### src/rtl/lcd_bus_responder.sv
// Target-side model of an 8-bit HD44780-style character-LCD bus with a 2x16 DDRAM.
// Optional LCD_BUSY_EN: writes that arrive while busy are dropped and flagged as protocol errors.
module lcd_bus_responder #(
  parameter int SYNC_STAGES = 2,
  parameter int CMD_CYCLES  = 4,
  parameter int CLR_CYCLES  = 80
) (
  input  logic       clk,
  input  logic       rst_n,
  input  logic       lcd_en,
  input  logic       lcd_rs,
  input  logic       lcd_rw,
  input  logic [7:0] lcd_db,
  input  logic       lcd_rst,
  output logic       cmd_valid,
  output logic       data_valid,
  output logic [7:0] bus_byte,
  output logic [6:0] cur_addr,
  output logic       disp_on,
  output logic       cursor_on,
  output logic       blink_on,
  output logic       entry_inc,
  output logic       busy,
  output logic       proto_err,
  input  logic [4:0] rd_idx,
  output logic [7:0] rd_data
);

  localparam int CNT_MAX = (CLR_CYCLES > CMD_CYCLES) ? CLR_CYCLES : CMD_CYCLES;
  localparam int CW      = $clog2(CNT_MAX + 1);

  // {lcd_rst, lcd_en, lcd_rs, lcd_rw, lcd_db} travel together through one synchroniser.
  logic [SYNC_STAGES-1:0][11:0] r_sync;
  logic       w_rst_s, w_en_s, w_rs_s, w_rw_s;
  logic [7:0] w_db_s;

  assign {w_rst_s, w_en_s, w_rs_s, w_rw_s, w_db_s} = r_sync[SYNC_STAGES-1];

  // NOTE: sequential state uses non-blocking assignments so every flop samples pre-edge values.
  always_ff @(posedge clk or negedge rst_n) begin
    if (!rst_n) r_sync <= '0;
    else        r_sync <= {r_sync[SYNC_STAGES-2:0], lcd_rst, lcd_en, lcd_rs, lcd_rw, lcd_db};
  end

  logic       r_en_d, r_rs_l, r_rw_l;
  logic [7:0] r_db_l;

  always_ff @(posedge clk or negedge rst_n) begin
    if (!rst_n) begin
      r_en_d <= 1'b0;
      r_rs_l <= 1'b0;
      r_rw_l <= 1'b0;
      r_db_l <= '0;
    end else begin
      r_en_d <= w_en_s;
      if (w_en_s) {r_rs_l, r_rw_l, r_db_l} <= {w_rs_s, w_rw_s, w_db_s};
    end
  end

  logic [6:0]    r_cur_addr;
  logic          r_disp_on, r_cursor_on, r_blink_on, r_entry_inc;
  logic          r_cmd_valid, r_data_valid, r_proto_err;
  logic [7:0]    r_bus_byte;
  logic [CW-1:0] r_busy_cnt;
  logic [31:0]   r_valid;
  logic [7:0]    r_mem [32];

  logic w_wr, w_drop, w_take, w_dl4;
  assign w_wr  = r_en_d & ~w_en_s & ~r_rw_l & w_rst_s;
  assign w_dl4 = ~r_rs_l & (r_db_l[7:4] == 4'b0010);
`ifdef LCD_BUSY_EN
  assign w_drop = w_wr & (r_busy_cnt != '0);
`else
  assign w_drop = 1'b0;
`endif
  assign w_take = w_wr & ~w_drop;

  // Cursor step with wrap between the two 16-column lines.
  function automatic logic [6:0] f_step(input logic [6:0] a, input logic inc);
    if (inc) f_step = (a[3:0] == 4'hF) ? {~a[6], 6'h00} : {a[6], 2'b00, a[3:0] + 4'd1};
    else     f_step = (a[3:0] == 4'h0) ? {~a[6], 2'b00, 4'hF} : {a[6], 2'b00, a[3:0] - 4'd1};
  endfunction

  logic [6:0]    w_nxt_addr;
  logic          w_nxt_disp, w_nxt_cursor, w_nxt_blink, w_nxt_inc;
  logic          w_nxt_cmd, w_nxt_data, w_nxt_err;
  logic [7:0]    w_nxt_byte;
  logic [CW-1:0] w_nxt_cnt;
  logic          w_clr_valid, w_mem_we;
  logic [4:0]    w_wr_idx;

  assign w_wr_idx = {r_cur_addr[6], r_cur_addr[3:0]};

  always_comb begin
    // NOTE: every combinational output is given a default first so no latch can be inferred.
    w_nxt_addr   = r_cur_addr;
    w_nxt_disp   = r_disp_on;
    w_nxt_cursor = r_cursor_on;
    w_nxt_blink  = r_blink_on;
    w_nxt_inc    = r_entry_inc;
    w_nxt_cmd    = 1'b0;
    w_nxt_data   = 1'b0;
    w_nxt_err    = 1'b0;
    w_nxt_byte   = r_bus_byte;
    w_nxt_cnt    = (r_busy_cnt != '0) ? r_busy_cnt - 1'b1 : r_busy_cnt;
    w_clr_valid  = 1'b0;
    w_mem_we     = 1'b0;

    if (w_drop || (w_take && w_dl4)) begin
      w_nxt_err = 1'b1;
    end else if (w_take) begin
      w_nxt_byte = r_db_l;
      w_nxt_cnt  = CW'(CMD_CYCLES);
      if (r_rs_l) begin
        w_mem_we   = 1'b1;
        w_nxt_data = 1'b1;
        w_nxt_addr = f_step(r_cur_addr, r_entry_inc);
      end else begin
        w_nxt_cmd = 1'b1;
        casez (r_db_l)
          8'b1???????: begin
            w_nxt_addr = {r_db_l[6], 2'b00, r_db_l[3:0]};
            w_nxt_err  = (r_db_l[5:4] != 2'b00);
          end
          8'b01??????, 8'b001?????: ;
          8'b0001????: if (!r_db_l[3]) w_nxt_addr = f_step(r_cur_addr, r_db_l[2]);
          8'b00001???: {w_nxt_disp, w_nxt_cursor, w_nxt_blink} = r_db_l[2:0];
          8'b000001??: w_nxt_inc = r_db_l[1];
          8'b0000001?: begin
            w_nxt_addr = '0;
            w_nxt_cnt  = CW'(CLR_CYCLES);
          end
          8'b00000001: begin
            w_clr_valid = 1'b1;
            w_nxt_addr  = '0;
            w_nxt_inc   = 1'b1;
            w_nxt_cnt   = CW'(CLR_CYCLES);
          end
          default: ;
        endcase
      end
    end

    // The driver's LCD reset overrides any event seen in the same cycle.
    if (!w_rst_s) begin
      w_nxt_addr   = '0;
      w_nxt_disp   = 1'b0;
      w_nxt_cursor = 1'b0;
      w_nxt_blink  = 1'b0;
      w_nxt_inc    = 1'b1;
      w_nxt_cmd    = 1'b0;
      w_nxt_data   = 1'b0;
      w_nxt_err    = 1'b0;
      w_nxt_byte   = '0;
      w_nxt_cnt    = '0;
      w_clr_valid  = 1'b1;
      w_mem_we     = 1'b0;
    end
  end

  always_ff @(posedge clk or negedge rst_n) begin
    if (!rst_n) begin
      r_cur_addr   <= '0;
      r_disp_on    <= 1'b0;
      r_cursor_on  <= 1'b0;
      r_blink_on   <= 1'b0;
      r_entry_inc  <= 1'b1;
      r_cmd_valid  <= 1'b0;
      r_data_valid <= 1'b0;
      r_proto_err  <= 1'b0;
      r_bus_byte   <= '0;
      r_busy_cnt   <= '0;
      r_valid      <= '0;
    end else begin
      r_cur_addr   <= w_nxt_addr;
      r_disp_on    <= w_nxt_disp;
      r_cursor_on  <= w_nxt_cursor;
      r_blink_on   <= w_nxt_blink;
      r_entry_inc  <= w_nxt_inc;
      r_cmd_valid  <= w_nxt_cmd;
      r_data_valid <= w_nxt_data;
      r_proto_err  <= w_nxt_err;
      r_bus_byte   <= w_nxt_byte;
      r_busy_cnt   <= w_nxt_cnt;
      if (w_clr_valid)   r_valid <= '0;
      else if (w_mem_we) r_valid[w_wr_idx] <= 1'b1;
    end
  end

  // NOTE: the byte array has no reset; the per-cell valid bits define what reads return.
  always_ff @(posedge clk) begin
    if (w_mem_we) r_mem[w_wr_idx] <= r_db_l;
  end

  assign cmd_valid  = r_cmd_valid;
  assign data_valid = r_data_valid;
  assign bus_byte   = r_bus_byte;
  assign cur_addr   = r_cur_addr;
  assign disp_on    = r_disp_on;
  assign cursor_on  = r_cursor_on;
  assign blink_on   = r_blink_on;
  assign entry_inc  = r_entry_inc;
  assign busy       = (r_busy_cnt != '0);
  assign proto_err  = r_proto_err;
  assign rd_data    = r_valid[rd_idx] ? r_mem[rd_idx] : 8'h20;

endmodule

### config.mk
export PLATFORM = ihp-sg13g2
export DESIGN_NAME = lcd_bus_responder
export DESIGN_NICKNAME = d
export VERILOG_FILES = /design/src/rtl/lcd_bus_responder.sv
export SDC_FILE = /design/constraint.sdc
export NUM_CORES = 1
export LEC_CHECK = 0
export BUFFER_PORTS_ARGS = -buffer_cell sg13g2_buf_4
export CORE_MARGIN = 25
export CORE_UTILIZATION = 27
export DETAILED_ROUTE_END_ITERATION = 12
export PLACE_DENSITY = 0.51
export RECOVER_POWER = 100
export REMOVE_ABC_BUFFERS = 1
export SLEW_MARGIN = 30
export SYNTH_ARGS = -nofsm -noshare
export SYNTH_HDL_FRONTEND = slang
export SYNTH_SLANG_ARGS = --single-unit
### constraint.sdc
create_clock -name clk -period 1.92 [get_ports clk]
set_input_delay 0.192 -clock clk [delete_from_list [all_inputs] [get_ports clk]]
set_output_delay 0.192 -clock clk [all_outputs]
set_load 0.05 [all_outputs]
### ihp-sg13g2_excerpts/config.mk
# From ihp-sg13g2/config.mk (excerpt)
# The design's config.mk overrides what is set with ?=.
export DONT_USE_CELLS += \
sg13g2_lgcp_1 \
sg13g2_sighold \
sg13g2_slgcp_1 \
sg13g2_dfrbp_2
export CORE_MARGIN ?= 17.5
export PLACE_DENSITY ?= 0.65
export MIN_ROUTING_LAYER    ?= Metal2
export MAX_ROUTING_LAYER    ?= Metal5
### ihp-sg13g2_excerpts/tech.lef
# From ihp-sg13g2/lef/sg13g2_tech.lef (excerpt)
LAYER Metal1
  TYPE ROUTING ;
  DIRECTION HORIZONTAL ;
  PITCH 0.42 ;
  WIDTH 0.16 ;
END Metal1
LAYER Metal2
  TYPE ROUTING ;
  DIRECTION VERTICAL ;
  PITCH 0.48 ;
  WIDTH 0.20 ;
END Metal2
LAYER Metal3
  TYPE ROUTING ;
  DIRECTION HORIZONTAL ;
  PITCH 0.42 ;
  WIDTH 0.20 ;
END Metal3
LAYER Metal4
  TYPE ROUTING ;
  DIRECTION VERTICAL ;
  PITCH 0.48 ;
  WIDTH 0.20 ;
END Metal4
LAYER Metal5
  TYPE ROUTING ;
  DIRECTION HORIZONTAL ;
  PITCH 0.42 ;
  WIDTH 0.20 ;
END Metal5
# From ihp-sg13g2/lef/sg13g2_stdcell.lef (excerpt)
SITE CoreSite
  CLASS CORE ;
  SIZE 0.48 BY 3.78 ;
END CoreSite
### ihp-sg13g2_excerpts/setRC.tcl
# From ihp-sg13g2/setRC.tcl (excerpt)
# Resistance in kohm and capacitance in pF, per um of wire. Final timing uses extracted values instead.
set_layer_rc -layer Metal2 -resistance 2.53519E-03 -capacitance 1.69121E-04
set_layer_rc -layer Metal3 -resistance 1.54329E-03 -capacitance 1.82832E-04
set_layer_rc -layer Metal4 -resistance 6.31424E-04 -capacitance 1.66454E-04
set_layer_rc -layer Metal5 -resistance 6.84051E-04 -capacitance 8.57431E-05
set_wire_rc -signal -resistance 2.07259E-03 -capacitance 1.73072E-04
set_wire_rc -clock -resistance 2.48603E-03 -capacitance 1.44812E-04
### ihp-sg13g2_excerpts/cells.lib
/* An excerpt, not the whole library; the values are those that the flow read. Cells: for some kinds
   of gate, the type with the most total area after synthesis of run 1. It also covers part of the
   worst setup path after layout of run 1. Some of that path's arcs have their delay table, in full.
   Of an arc's conditions, only those that set its delay on the path are kept. Other cells,
   attributes and tables are omitted. */
/* ihp-sg13g2/lib/sg13g2_stdcell_typ_1p20V_25C.lib */
library (sg13g2_stdcell_typ_1p20V_25C) {
  delay_model : table_lookup;
  capacitive_load_unit (1,pf);
  leakage_power_unit : "1pW";
  time_unit : "1ns";
  voltage_unit : "1V";
  nom_temperature : 25;
  nom_voltage : 1.2;
  operating_conditions (sg13g2_stdcell_typ_1p20V_25C) {
    process : 1;
    temperature : 25;
    voltage : 1.2;
  }
  lu_table_template (TIMING_DELAY_7x7ds1) {
    variable_1 : input_net_transition;
    variable_2 : total_output_net_capacitance;
  }
  cell (sg13g2_buf_2) {
    area : 9.072;
    pin (X) {
      direction : "output";
      function : "A";
      timing () {
        related_pin : "A";
        timing_sense : positive_unate;
        timing_type : combinational;
        cell_rise (TIMING_DELAY_7x7ds1) {
          index_1 ("0.0186, 0.0966, 0.174, 0.3294, 0.6408, 1.263, 2.5074");
          index_2 ("0.001, 0.0468, 0.078, 0.1296, 0.216, 0.36, 0.6");
          values ( \
            "0.0560683, 0.126202, 0.169967, 0.241918, 0.362315, 0.562233, 0.895548", \
            "0.0935084, 0.164723, 0.20844, 0.280341, 0.400506, 0.601202, 0.934418", \
            "0.117733, 0.190429, 0.234213, 0.306203, 0.42641, 0.626761, 0.960431", \
            "0.152792, 0.229717, 0.272788, 0.344359, 0.46425, 0.664215, 0.997503", \
            "0.200937, 0.287749, 0.330368, 0.401223, 0.520785, 0.719891, 1.05289", \
            "0.26609, 0.368462, 0.411913, 0.48229, 0.601108, 0.800279, 1.13212", \
            "0.354724, 0.48041, 0.528316, 0.600564, 0.719995, 0.917843, 1.24889" \
          );
        }
      }
    }
    pin (A) {
      direction : "input";
      capacitance : 0.00261926;
    }
  }
  cell (sg13g2_dfrbpq_1) {
    area : 48.9888;
    cell_leakage_power : 510.516;
    pin (Q) {
      direction : "output";
      function : "IQ";
    }
    pin (CLK) {
      direction : "input";
      capacitance : 0.00276968;
    }
    pin (D) {
      direction : "input";
      capacitance : 0.00141962;
    }
    pin (RESET_B) {
      direction : "input";
      capacitance : 0.00508666;
    }
    ff (IQ,IQN) {
      clear : "RESET_B'";
      clocked_on : "CLK";
      next_state : "D";
    }
  }
  cell (sg13g2_mux2_1) {
    area : 18.144;
    cell_leakage_power : 246.339;
    pin (X) {
      direction : "output";
      function : "(!S*A0)+(S*A1)";
      timing () {
        related_pin : "S";
        timing_sense : negative_unate;
        timing_type : combinational;
        when : "(A0 * !A1)";
        cell_fall (TIMING_DELAY_7x7ds1) {
          index_1 ("0.0186, 0.0966, 0.174, 0.3294, 0.6408, 1.263, 2.5074");
          index_2 ("0.001, 0.0234, 0.039, 0.0648, 0.108, 0.18, 0.3");
          values ( \
            "0.138607, 0.204684, 0.240811, 0.299048, 0.395457, 0.555442, 0.821987", \
            "0.171992, 0.237997, 0.274246, 0.332492, 0.428918, 0.58914, 0.855724", \
            "0.193266, 0.259153, 0.295551, 0.353757, 0.450214, 0.610351, 0.876965", \
            "0.223782, 0.289763, 0.326061, 0.384371, 0.480781, 0.640974, 0.90745", \
            "0.268417, 0.334422, 0.370815, 0.429111, 0.525507, 0.685743, 0.952196", \
            "0.330238, 0.396961, 0.433315, 0.491585, 0.588106, 0.748273, 1.01484", \
            "0.412935, 0.481315, 0.517845, 0.576458, 0.672935, 0.833431, 1.0999" \
          );
        }
      }
    }
    pin (A0) {
      direction : "input";
      capacitance : 0.00278055;
    }
    pin (A1) {
      direction : "input";
      capacitance : 0.00288461;
    }
    pin (S) {
      direction : "input";
      capacitance : 0.00505031;
    }
  }
  cell (sg13g2_nor2_1) {
    area : 7.2576;
    cell_leakage_power : 82.9235;
    pin (Y) {
      direction : "output";
      function : "!(A+B)";
    }
    pin (A) {
      direction : "input";
      capacitance : 0.00304068;
    }
    pin (B) {
      direction : "input";
      capacitance : 0.00291906;
    }
  }
  cell (sg13g2_o21ai_1) {
    area : 9.072;
    cell_leakage_power : 126.64;
    pin (Y) {
      direction : "output";
      function : "!((A1+A2)*B1)";
    }
    pin (A1) {
      direction : "input";
      capacitance : 0.00337155;
    }
    pin (A2) {
      direction : "input";
      capacitance : 0.0033406;
    }
    pin (B1) {
      direction : "input";
      capacitance : 0.00320963;
    }
  }
  cell (sg13g2_or2_1) {
    area : 9.072;
    pin (X) {
      direction : "output";
      function : "(A+B)";
      timing () {
        related_pin : "A";
        timing_sense : positive_unate;
        timing_type : combinational;
        cell_fall (TIMING_DELAY_7x7ds1) {
          index_1 ("0.0186, 0.0966, 0.174, 0.3294, 0.6408, 1.263, 2.5074");
          index_2 ("0.001, 0.0234, 0.039, 0.0648, 0.108, 0.18, 0.3");
          values ( \
            "0.0927283, 0.157376, 0.193404, 0.251186, 0.347438, 0.507274, 0.773598", \
            "0.122088, 0.187558, 0.223618, 0.281505, 0.377676, 0.537585, 0.803749", \
            "0.142595, 0.209748, 0.246085, 0.304107, 0.400403, 0.56034, 0.826462", \
            "0.172335, 0.242905, 0.279786, 0.338107, 0.434607, 0.594686, 0.861024", \
            "0.213307, 0.291009, 0.328787, 0.387454, 0.484162, 0.64445, 0.910705", \
            "0.26711, 0.357022, 0.396859, 0.456482, 0.553222, 0.713341, 0.979829", \
            "0.336375, 0.446058, 0.490839, 0.553883, 0.653295, 0.813734, 1.08136" \
          );
        }
      }
    }
    pin (A) {
      direction : "input";
      capacitance : 0.00246875;
    }
    pin (B) {
      direction : "input";
      capacitance : 0.00229712;
    }
  }
}
==> Word-level counts from Yosys, hierarchy flattened <==
Memories as Yosys holds them, arrays and structs flattened.
Index checks and enable logic that the tools add are counted.
{ "totals": {"reg_bits": 96, "mem_bits_rw": 256, "input_bits": 19, "out_inout_bits": 31, "wordCells": 124, "n_memories": 1} }
{ "classes": {"addsub": 3, "n_lt_le_gt_ge": 3, "eq_ne": 14, "n_mux": 66, "bitwise": 9, "n_reduce_logical": 11} }
{ "memory_table": {"columns": ["memory", "words", "width", "rd", "rd_ports_with_merged_regs", "write_ports", "line", "source"], "rows": [
  ["r_mem", 32, 8, 1, 0, 1, "66", "logic [7:0] r_mem [32];"]
]} }
{ "op_table": {"columns": ["operator", "count"], "rows": [
  ["2-to-1 mux 7 bit", 15],
  ["2-to-1 mux 32 bit", 2],
  ["2-to-1 mux 1 bit", 41],
  ["2-to-1 mux 8 bit", 4],
  ["OR 32 bit", 1],
  ["one-hot mux 7 bit (3 select lines)", 1],
  ["less-than comparator 5 x 6 -> 1 bit, second input constant", 2],
  ["AND reduction 4 bit", 3],
  ["== test 8 x 1 -> 1 bit, second input constant", 1],
  ["== test 7 x 1 -> 1 bit, second input constant", 1],
  ["nonzero test 7 bit", 1],
  ["subtractor 7 x 1 -> 7 bit, second input constant", 1],
  ["== test 6 x 1 -> 1 bit, second input constant", 1],
  ["binary-select mux 1 bit (select 5 bit)", 1],
  ["demux 1 bit (select 5 bit)", 1],
  ["== test 5 x 1 -> 1 bit, second input constant", 1],
  [">= comparator 5 x 1 -> 1 bit, second input constant", 1],
  ["inequality test 5 x 2 -> 1 bit, second input constant", 1],
  ["adder 4 x 1 -> 4 bit, second input constant", 1],
  ["bitwise AND 1 bit", 4],
  ["== test 4 x 1 -> 1 bit, second input constant", 1],
  ["== test 4 x 2 -> 1 bit, second input constant", 1],
  ["== test 4 bit, second input constant", 1],
  ["zero test 4 bit", 1],
  ["other kinds (11)", 18]
]} }

==> Longest topological paths before layout <==
Gate-level depths: netlist of run 1.
{ "depth": {"ltp_word": 9, "ltp_mapped": 11, "mapped_depth_nobuf": 7} }

==> Worst setup path after synthesis of run 1 <==
No wires, ideal clock.
{ "synth_timing": {"path_type": "input to output", "startpoint": "input port rd_idx[2]", "endpoint": "output port rd_data[5]", "arrival_ps": 1386, "t_required_ps": 1728, "slack_ps": 342, "stages": 7, "n_path_buf": 3, "path_cell_list": "buf_4 buf_4 buf_2 mux4_1 mux4_1 nand2_1 nand3_1"} }
{ "synth_between": {"elab_chain_cells": 3, "word_cells_on_any_way": 4, "classes_between": "mux: 3; memory: 1"} }
{ "synth_lines": {"columns": ["item", "line", "source"], "rows": [
  ["from (decl)", "25", "input logic [4:0] rd_idx,"],
  ["binary-select mux 1 bit (select 5 bit)", "205", "assign rd_data = r_valid[rd_idx] ? r_mem[rd_idx] : 8'h20;"],
  ["2-to-1 mux 1 bit (implied by the code)", "205", null],
  ["2-to-1 mux 8 bit *", "205", null],
  ["to (decl)", "26", "output logic [7:0] rd_data"]
]} }
Mark *: on every way between the ends. The rest lies on a longest branch, timed or not. The select of a mux whose other input is x is not followed.

==> Worst setup path in the final report of run 1 <==
{ "layout_timing": {"startpoint": "register r_sync[22] (netlist bit)", "endpoint": "memory r_mem[0][0]"} }
{ "layout_between": {"elab_chain_cells": 9, "word_cells_on_any_way": 10, "classes_between": "mux: 5; bitwise: 4; reduce/logical: 1"} }
{ "layout_lines": {"columns": ["item", "line", "source"], "rows": [
  ["from (decl)", "33", "logic [SYNC_STAGES-1:0][11:0] r_sync;"],
  ["from (signal assigned)", "42", "else r_sync <= {r_sync[SYNC_STAGES-2:0], lcd_rst, lcd_en, lcd_rs, lcd_rw, lcd_db};"],
  ["inverter 1 bit *", "69", "assign w_wr = r_en_d & ~w_en_s & ~r_rw_l & w_rst_s;"],
  ["bitwise AND 1 bit * (3 in series)", "69", null],
  ["2-to-1 mux 1 bit / logical AND 1 bit (equally long branches)", "111, 109", null],
  ["2-to-1 mux 1 bit *", "109", "if (w_drop || (w_take && w_dl4)) begin"],
  ["2-to-1 mux 1 bit *", "145", "if (!w_rst_s) begin"],
  ["2-to-1 mux 1 bit *", "192", "if (w_mem_we) r_mem[w_wr_idx] <= r_db_l;"],
  ["2-to-1 mux 1 bit (implied by the code) *", "192", null],
  ["to (decl)", "66", null]
]} }
Mark *: on every way between the ends. The rest lies on a longest branch, timed or not.

==> Cells and area after synthesis of run 1, for the excerpt's cell types <==
{ "synth_cells_by_type": {"columns": ["cell", "count", "total_area_um2"], "rows": [
  ["dfrbpq_1", 350, 17146.1],
  ["mux2_1", 278, 5044.0],
  ["o21ai_1", 83, 753.0],
  ["nor2_1", 75, 544.3],
  ["buf_2", 34, 308.4],
  ["or2_1", 11, 99.8],
  ["types not in the excerpt (34)", 422, 5832.8],
  ["total", 1253, 29728.4]
]} }

==> Worst setup path after layout of run 1, arc by arc <==
Extracted parasitics: loads include the wires, and delays are computed at the effective capacitance, not at the whole load.
{ "layout_launch": {"path_type": "register to register", "launch_clk_at_ns": 0.2818} }
{ "layout_arcs": {"columns": ["cell", "pins", "edges", "wire_delay_in_ns", "in_slew_ns", "output_load_pF", "arc_delay_ns"], "rows": [
  ["dfrbpq_1", "CLK -> Q", "rise -> fall", 0.0000, 0.0235, 0.0257, 0.2165],
  ["nor2_2", "B -> Y", "fall -> rise", 0.0002, 0.0846, 0.0034, 0.0571],
  ["nand2_1", "B -> Y", "rise -> fall", 0.0000, 0.0445, 0.0289, 0.1626],
  ["or2_1", "A -> X", "fall -> fall", 0.0002, 0.1700, 0.0341, 0.2332],
  ["buf_1", "A -> X", "fall -> fall", 0.0005, 0.1177, 0.0462, 0.1981],
  ["buf_1", "A -> X", "fall -> fall", 0.0014, 0.1480, 0.0258, 0.1615],
  ["nor3_1", "A -> Y", "fall -> rise", 0.0001, 0.0869, 0.0125, 0.2017],
  ["buf_2", "A -> X", "rise -> rise", 0.0003, 0.2033, 0.0807, 0.2431],
  ["mux2_1", "S -> X", "rise -> fall", 0.0042, 0.1704, 0.0029, 0.1979]
]} }
{ "layout_capture": {"arrival_ns": 1.9606, "t_required_ns": 2.0815, "slack_ns": 0.1209} }

==> results of run 1 <==
==> kinds of logic after synthesis <==
kind of cell,count (synthesis)
DFF,350
muxes,334
and+or+nand+nor,267
buffers and inverters,160
AOI/OAI and AO/OA,134
xor gates and xnor gates,6
other,2
==> area by class of cell <==
| cell class | instances | area (um2) | share of cell area (%) |
|---|---|---|---|
| Clock inverter | 1 | 7.26 | 0.0208 |
| Inverter | 33 | 194 | 0.556 |
| Clock buffer | 57 | 2590 | 7.40 |
| Timing Repair Buffer | 235 | 2240 | 6.40 |
| Tie cell | 258 | 1870 | 5.36 |
| Multi-Input combinational cell | 741 | 10900 | 31.2 |
| Sequential cell | 350 | 17100 | 49.1 |
==> per-stage QoR <==
stage	hold WS (ns)	instances	setup WS, ns
after floorplan	0.184	1382	0.159
after global placement	0.184	1605	0.134
after detailed placement	0.184	1605	0.138
after CTS	0.0681	1675	0.134
after global routing	0.190	1675	0.0223
final	0.191	1675	0.121
==> power breakdown <==
| group | switching (mW) | internal [mW] |
|---|---|---|
| registers | 0.131 | 10.3 |
| clock network | 2.22 | 4.32 |
| logic | 0.718 | 0.548 |
| total | 3.07 | 15.1 |
==> worst register-to-register path, stage by stage, from the launching register on <==
cell      delay (ns)
dfrbpq_1        0.22
nor2_2          0.06
nand2_1         0.16
or2_1           0.23
buf_1           0.20
buf_1           0.16
nor3_1          0.20
buf_2           0.24
mux2_1          0.20
==> cell usage in the layout (no fill, tap or decap), types with 24 or more instances in the layout <==
master	instances
nand2_1	40
tiehi	256
o21ai_1	83
buf_1	158
mux2_1	278
dfrbpq_1	350
nand2b_1	44
mux4_1	56
inv_1	31
buf_16	57
nor2_1	75
nor3_1	31
buf_2	31
nand3_1	24
==> flip-flops by register name, summed over array words and instances, names as in the netlist, 5 cells and up <==
name / cells
r_valid: 32
r_mem: 256
r_sync: 24
bus_byte: 8
cur_addr: 5
r_busy_cnt: 7
r_db_l: 8
==> path summary, 6_finish.rpt <==
check | endpoint | cells after the start | from | slack, ns
worst min-delay path | r_sync[20] | 0 | r_sync[8] | 0.19
worst min register to register | r_sync[20] | 0 | r_sync[8] | 0.19
worst max-delay path | r_mem[0][0] | 8 | r_sync[22] | 0.12
max in group asynchronous | r_db_l[1] | 4 | rst_n | 0.99
min in group asynchronous | r_rs_l | 1 | rst_n | 0.26
worst max register to register | r_mem[0][0] | 8 | r_sync[22] | 0.12
==> layer usage <==
layer | vias to the layer above | routed length [um] | global-route usage, %
Metal4 | 0 | 392 | 0
Metal5 | - | 0 | 0
Metal1 | 5346 | - | -
Metal3 | 82 | 28400 | 9.36
Metal2 | 4552 | 30100 | 11.9
==> cell usage after synthesis (2+ instances only) <==
cell type	n	share of area (%)
nor2b_1	6	0.18
nor4_2	2	0.15
nand3_1	24	0.73
nor3_2	2	0.11
inv_1	31	0.57
and2_1	12	0.37
xor2_1	2	0.098
nand2_1	36	0.88
nand3b_1	2	0.085
a221oi_1	16	0.78
dfrbpq_1	350	58
and4_1	2	0.098
buf_8	12	0.95
or2_1	11	0.34
a22oi_1	14	0.51
a21o_1	2	0.085
nand4_1	2	0.073
xnor2_1	4	0.20
nor3_1	30	0.92
nor2_2	2	0.073
nand2_2	4	0.15
a21oi_1	19	0.58
mux2_1	278	17
o21ai_1	83	2.5
nor2_1	75	1.8
buf_1	52	1.3
and3_1	8	0.34
or3_1	2	0.085
buf_4	28	1.4
mux4_1	56	7.2
nand2b_2	3	0.15
nand2b_1	42	1.3
buf_2	34	1.0
==> repair_timing <==
| action | in CTS | in global routing |
|---|---|---|
| resized for setup | 0 | 0 |
| hold buffers | 12 | 0 |
| endpoints found under the hold margin | 12 | 0 |
==> results.yml, run 1 <==
worst_setup_path:
  worstSetupStartpointType: "register"
  cp_data_required_time_ns: 2.08
  critPathTopFamily: "simple AND/OR/NAND/NOR gates"
  critPathMaxStageDelay_ns: 0.24
  end_kind: "register"
  arrival_ns: 1.96
  cp_num_buf_inv: 3
  worstPathMaxFanout: 8
  cpMaxStageDelayCell: "buf_2"
  critPathMostFrequentCell: "buf_1"
  crit_type: "reg2reg"
  cp_cell_sequence: "nor2_2 -> nand2_1 -> or2_1 -> buf_1 -> buf_1 -> nor3_1 -> buf_2 -> mux2_1"
global_route:
  grt_pass1_wl_um: 87200
  grt_overflow_total: 0
  grt_pass1_vias: 11154
  antenna_found_initial: 0
  grt_util_all_layers_pct: 5.26
  grt_max_degree: 9
floorplan:
  die_y_um: 382
  die_x_um: 382
  fp-row-count: 87
  dieArea_mm2: 0.146
  core_area_mm2: 0.109
  start_util_pct: 27.3
  taps: 0
  pin_count: 50
synth:
  synthDistinctLibCells: 40
  synth_cells: 1253
  synth_comb_area_leader: "multiplexers"
  synthSimpleGateAreaFrac_pct: 7.92
  avgSynthCellArea_um2: 23.7
  synth-seq-area-share_pct: 57.7
  synth.area.mux_share_pct: 24.1
  ys_ff_latch: 350
  syn_area_mm2: 0.0297
  synthFlopType: "dfrbpq_1"
  ys_warn_count: 1
  synth_compound_area_share_pct: 4.49
  synth-xor-area-share_pct: 0.293
power_and_ir_drop:
  p_per_area_mw_per_mm2: 521
  power_leakage_nw: 4830
  total_power_mw: 18.2
  peakVddDrop_uv: 4810
job:
  maxCapViolCount: 0
cts:
  clk_latency_ns: 0.29
  cts_tree: "done"
  cts_buffer_depth: 3
  root_buffer: "buf_16"
  post-cts-setup-buffers: 0
  cts_buffers: 53
  h-tree-depth: 3
  clk_pin_slew_ns: 0.02
  clock-sinks: 350
detailed_routing:
  first_iter_violations: 454
  vias: 9980
  drtPass1Iterations: 5
  vias_per_cell: 5.96
  ant_nets: 0
  routedWlPerCell_um: 35.2
  wirelength_um: 59000
  drc: 0
sta:
  slew_violations: 0
  min_period_ns: 1.80
  rsz0062_at_grt: "no"
  finalCritPeriodShare_pct: 93.7
  slew_headroom_pct: 83.4
  worst_pin_slew_ns: 0.416
  max_freq_mhz: 556
  hold_violations: 0
  finClkSkew_ns: 0.00568
  drv_fanout: 0
  setup_viol: 0
  tns_ns: 0
place:
  dpl_cell_area_mm2: 0.0325
  routabilityCongestion: 0.484
  dp_hpwl_um: 44600
  port_buffers: 47
layout:
  antenna_cells: 0
  final_util_pct: 32.1
  final_nets: 1691
  drive_gt1_share_pct: 6.99
  fin_area_mm2: 0.0349
  area_growth_pct: 17.5
  fillerInstances: 6890
min_path:
  min-delay-path-class: "reg2reg"
run_status:
  outcome: "finished, final reports clean"
Note: power is estimated with default switching activity, not from simulation.
==> inputs of run 2 (changes only) <==
PLACE_DENSITY = not set   (was 0.51)
PLACE_DENSITY_LB_ADDON = 0.1   (was not set)
==> results.yml, run 2 (synthesis results as in run 1) <==
power_and_ir_drop:
  p_per_area_mw_per_mm2: 522
  power.share.sequential_pct: 56.9
  power_leakage_nw: 4810
  netSwitchingPower_mw: 3.14
  peakVddDrop_uv: 6150
  pwr-share-comb_pct: 7.0
  p_int_mw: 15.1
  switching_share_pct: 17.2
  clock_power_share_pct: 36.1
  total_power_mw: 18.3
global_route:
  use_metal2_pct: 12.8
  use_metal3_pct: 10.1
  busiest_layer: "Metal2"
  grt_pass1_vias: 11444
  grt_util_all_layers_pct: 5.67
  grt_pass1_wl_um: 92200
  grt_max_degree: 9
  grt_use_metal4_pct: 0
  antenna_found_initial: 0
  grt_overflow_total: 0
detailed_routing:
  first_iter_violations: 305
  wirelength_um: 63600
  vias: 10145
  ant_nets: 0
  dr_wl_metal4_um: 369
  drc: 0
  drt-metal2-wl_um: 32500
  routedWlPerCell_um: 37.8
  vias_per_cell: 6.02
  metal3_length_um: 30700
  drtPass1Iterations: 4
floorplan:
  taps: 0
  start_util_pct: 27.3
  dieArea_mm2: 0.146
  fp-row-count: 87
  pin_count: 50
  core_area_mm2: 0.109
  die_y_um: 382
  die_x_um: 382
cts:
  post-cts-setup-buffers: 0
  cts_tree: "done"
  root_buffer: "buf_16"
  h-tree-depth: 3
  cts_buffer_depth: 3
  cts_buffers: 53
  clock-sinks: 350
  clk_pin_slew_ns: 0.02
  ctsHoldBuffers: 12
  clk_latency_ns: 0.29
  post_cts_resized: 0
sta:
  rsz0062_at_grt: "no"
  hold_slack_ns: 0.191
  hold_violations: 0
  slew_headroom_pct: 84.8
  min_period_ns: 1.78
  worst_pin_slew_ns: 0.382
  setup_viol: 0
  slew_violations: 0
  finalWorstSetupSlack_ns: 0.143
  tns_ns: 0
  finalCritPeriodShare_pct: 92.5
  max_freq_mhz: 563
  drv_fanout: 0
  finClkSkew_ns: 0.00786
layout:
  top_register: "r_mem"
  layout_common_cells: "dfrbpq_1, mux2_1, tiehi"
  drive_gt1_share_pct: 6.71
  largest_reg_flops: 256
  antenna_cells: 0
  area_growth_pct: 17.9
  final_util_pct: 32.2
  fin_area_mm2: 0.0350
  final_cell_count_no_fill: 1684
  final_common_cell: "dfrbpq_1"
  fillerInstances: 6957
  reg_top3: "r_mem x256, r_valid x32, r_sync x24"
  final_nets: 1700
place:
  dp_hpwl_um: 48200
  routabilityCongestion: 0.482
  dpl_cell_area_mm2: 0.0325
  pre_cts_slack_ns: 0.124
  port_buffers: 47
  dp.cells: 1614
worst_setup_path:
  arrival_ns: 1.58
  worstPathMaxFanout: 8
  end_kind: "output port"
  cp_data_required_time_ns: 1.73
  crit_type: "in2out"
  worstSetupStartpointType: "input port"
job:
  maxCapViolCount: 0
run_status:
  outcome: "finished, final reports clean"
min_path:
  min-delay-path-class: "reg2reg"
run 2: cell type report:
class | count | area, um2 | share of cell area (%)
flip-flops and latches | 350 | 17100 | 48.9
clock buffers | 57 | 2590 | 7.38
inverters | 33 | 194 | 0.554
tie cells | 258 | 1870 | 5.34
multi-input cells | 741 | 10900 | 31.2
repair buffers | 244 | 2320 | 6.61
clock inverters | 1 | 7.26 | 0.0207
run 2: power groups by stage:
stage | combinational (mW) | clock (mW) | sequential [mW]
detailed placement | 1.31 | 0 | 10.5
CTS | 1.33 | 6.71 | 10.4
global route | 1.43 | 6.97 | 10.4
global placement | 1.31 | 0 | 10.5
finish | 1.28 | 6.60 | 10.4
floorplan | 0.685 | 0 | 10.5
run 2: path summary, 6_finish.rpt:
kind / startpoint / end / slack [ns] / depth (start not counted)
worst max-delay path: rd_idx[2] / rd_data[7] / 0.14 / 11
max in group asynchronous: rst_n / r_valid[30] / 0.97 / 4
worst max register to register: r_sync[23] / r_mem[27][3] / 0.23 / 7
worst min register to register: r_sync[0] / r_sync[12] / 0.19 / 0
min in group asynchronous: rst_n / r_sync[8] / 0.35 / 2
worst min-delay path: r_sync[0] / r_sync[12] / 0.19 / 0
run 2: routing by layer:
metal   share of wire, %  vias up
Metal4              0.58        0
Metal3                48       78
Metal2                51     4696
Metal1                 -     5371
Metal5                 0        -
run 2: worst max-delay path, stage by stage:
cell	delay, ns
buf_4	0.08
buf_4	0.11
buf_8	0.09
buf_1	0.10
nand2b_1	0.05
o21ai_1	0.08
a221oi_1	0.22
a22oi_1	0.11
o21ai_1	0.17
and3_1	0.22
buf_4	0.16
==> inputs of run 3 (changes only) <==
CORE_UTILIZATION = 60   (was 27)
==> results.yml, run 3 (synthesis results as in run 1) <==
run_status:
  outcome: "finished, final reports clean"
place:
  dp.cells: 1593
  dp_hpwl_um: 39100
  port_buffers: 47
  routabilityCongestion: 0.492
sta:
  finClkSkew_ns: 0.0109
  min_period_ns: 1.81
  hold_violations: 0
  max_freq_mhz: 553
  worst_pin_slew_ns: 0.389
  tns_ns: 0
  rsz0062_at_grt: "no"
  drv_fanout: 0
  slew_headroom_pct: 84.5
  finalCritPeriodShare_pct: 94.1
  slew_violations: 0
  setup_viol: 0
cts:
  h-tree-depth: 3
  clk_pin_slew_ns: 0.02
  clk_latency_ns: 0.33
  clock-sinks: 350
  cts_tree: "done"
  cts_buffers: 53
  root_buffer: "buf_8"
  cts_buffer_depth: 3
detailed_routing:
  vias: 10202
  vias_per_cell: 6.13
  first_iter_violations: 536
  drtPass1Iterations: 5
  routedWlPerCell_um: 31.5
  drc: 0
  wirelength_um: 52500
  ant_nets: 0
worst_setup_path:
  reg2reg_setup_slack_ns: 0.15
  cp_data_required_time_ns: 1.73
  arrival_ns: 1.62
  crit_type: "in2out"
  end_kind: "output port"
  cp_num_buf_inv: 5
  cpMaxStageDelayCell: "o21ai_1"
  worstSetupStartpointType: "input port"
  critPathMaxStageDelay_ns: 0.27
  worstPathMaxFanout: 8
  critPathTopFamily: "buffers and inverters"
  cp_cell_sequence: "buf_4 -> buf_8 -> buf_1 -> o21ai_1 -> a221oi_1 -> buf_2 -> a22oi_1 -> o21ai_1 -> and3_1 -> buf_4"
floorplan:
  core_area_mm2: 0.0486
  taps: 0
  start_util_pct: 61.1
  pin_count: 50
  die_y_um: 273
  fp-row-count: 58
  dieArea_mm2: 0.0743
  die_x_um: 273
global_route:
  busiest_layer: "Metal2"
  use_metal3_pct: 15.6
  use_metal2_pct: 22.5
  antenna_found_initial: 0
  grt_pass1_vias: 11085
  grt_pass1_wl_um: 80700
  grt_max_degree: 9
  grt_overflow_total: 0
  grt_use_metal4_pct: 0.181
  grt_util_all_layers_pct: 9.43
layout:
  final_util_pct: 71.2
  top_register: "r_mem"
  reg_top3: "r_mem x256, r_valid x32, r_sync x24"
  final_common_cell: "dfrbpq_1"
  fillerInstances: 2032
  final_cell_count_no_fill: 1664
  largest_reg_flops: 256
  antenna_cells: 0
  area_growth_pct: 16.4
  drive_gt1_share_pct: 6.31
  layout_common_cells: "dfrbpq_1, mux2_1, tiehi"
  final_nets: 1680
min_path:
  min-delay-path-class: "in2async"
power_and_ir_drop:
  p_per_area_mw_per_mm2: 511
  peakVddDrop_uv: 11900
  total_power_mw: 17.7
  power_leakage_nw: 1110
job:
  maxCapViolCount: 0
[run 3: changes by cell type in the layout (fill, tap and decap cells not counted)]
cell      change
buf_1        -11
buf_16       -10
buf_2         -2
buf_4         -4
buf_8         +7
nand2_1       +1
nand2_2       -1
nand2b_1      -1
nand2b_2      +1
nor4_1        -1
nor4_2        +1
[run 3: layout make-up]
type                            count  area (um2)  share of cell area [%]
Clock inverter                      1        7.26                  0.0210
Multi-Input combinational cell    741       10900                    31.6
Inverter                           33         194                   0.561
Timing Repair Buffer              224        2070                    5.98
Clock buffer                       57        2390                    6.90
Tie cell                          258        1870                    5.41
Sequential cell                   350       17100                    49.5
[run 3: worst reg2reg max path, stage delays in order, from the launching register on]
cell,delay (ns)
dfrbpq_1,0.22
nor2_2,0.07
nand2_1,0.17
or2_1,0.26
buf_1,0.16
nor3_1,0.20
buf_1,0.32
mux2_1,0.24
[run 3: stage by stage]
stage                     cell area [um2]  worst slack [ns]  hold slack (ns)
final                               34600             0.113            0.120
after global routing                34600            0.0103           0.0985
after CTS                           34800             0.107           0.0215
after detailed placement            32200             0.114            0.184
after global placement              32200             0.159            0.184
after floorplan                     30200             0.159            0.184
[run 3: final timing paths]
path,from,to,cells after the start
worst min-delay path,rst_n,cursor_on,1
worst min register to register,r_sync[8],r_sync[20],0
min in group clk,r_sync[8],r_sync[20],0
worst max-delay path,rd_idx[2],rd_data[4],10
worst max register to register,r_sync[22],r_mem[18][2],7
max in group asynchronous,rst_n,r_valid[22],4
[run 3: what timing repair did]
| item | CTS | global route |
|---|---|---|
| hold endpoints to repair | 12 | 0 |
| hold buffers | 12 | 0 |
| setup buffers | 0 | 1 |
| setup endpoints to repair | 0 | 1 |
| gates resized for setup | 0 | 1 |
[run 3: power breakdown]
part           internal (mW)  total (mW)  switching, mW
combinational          0.543        1.26          0.714
sequential              10.3        10.4          0.136
clock                   3.96        6.04           2.08
total                   14.8        17.7           2.93
[run 3: routing by layer]
layer   wire length [um]  vias up
Metal2             27300     4711
Metal1                 -     5323
Metal3             23900      168
Metal4              1220        0
Metal5                 0        -
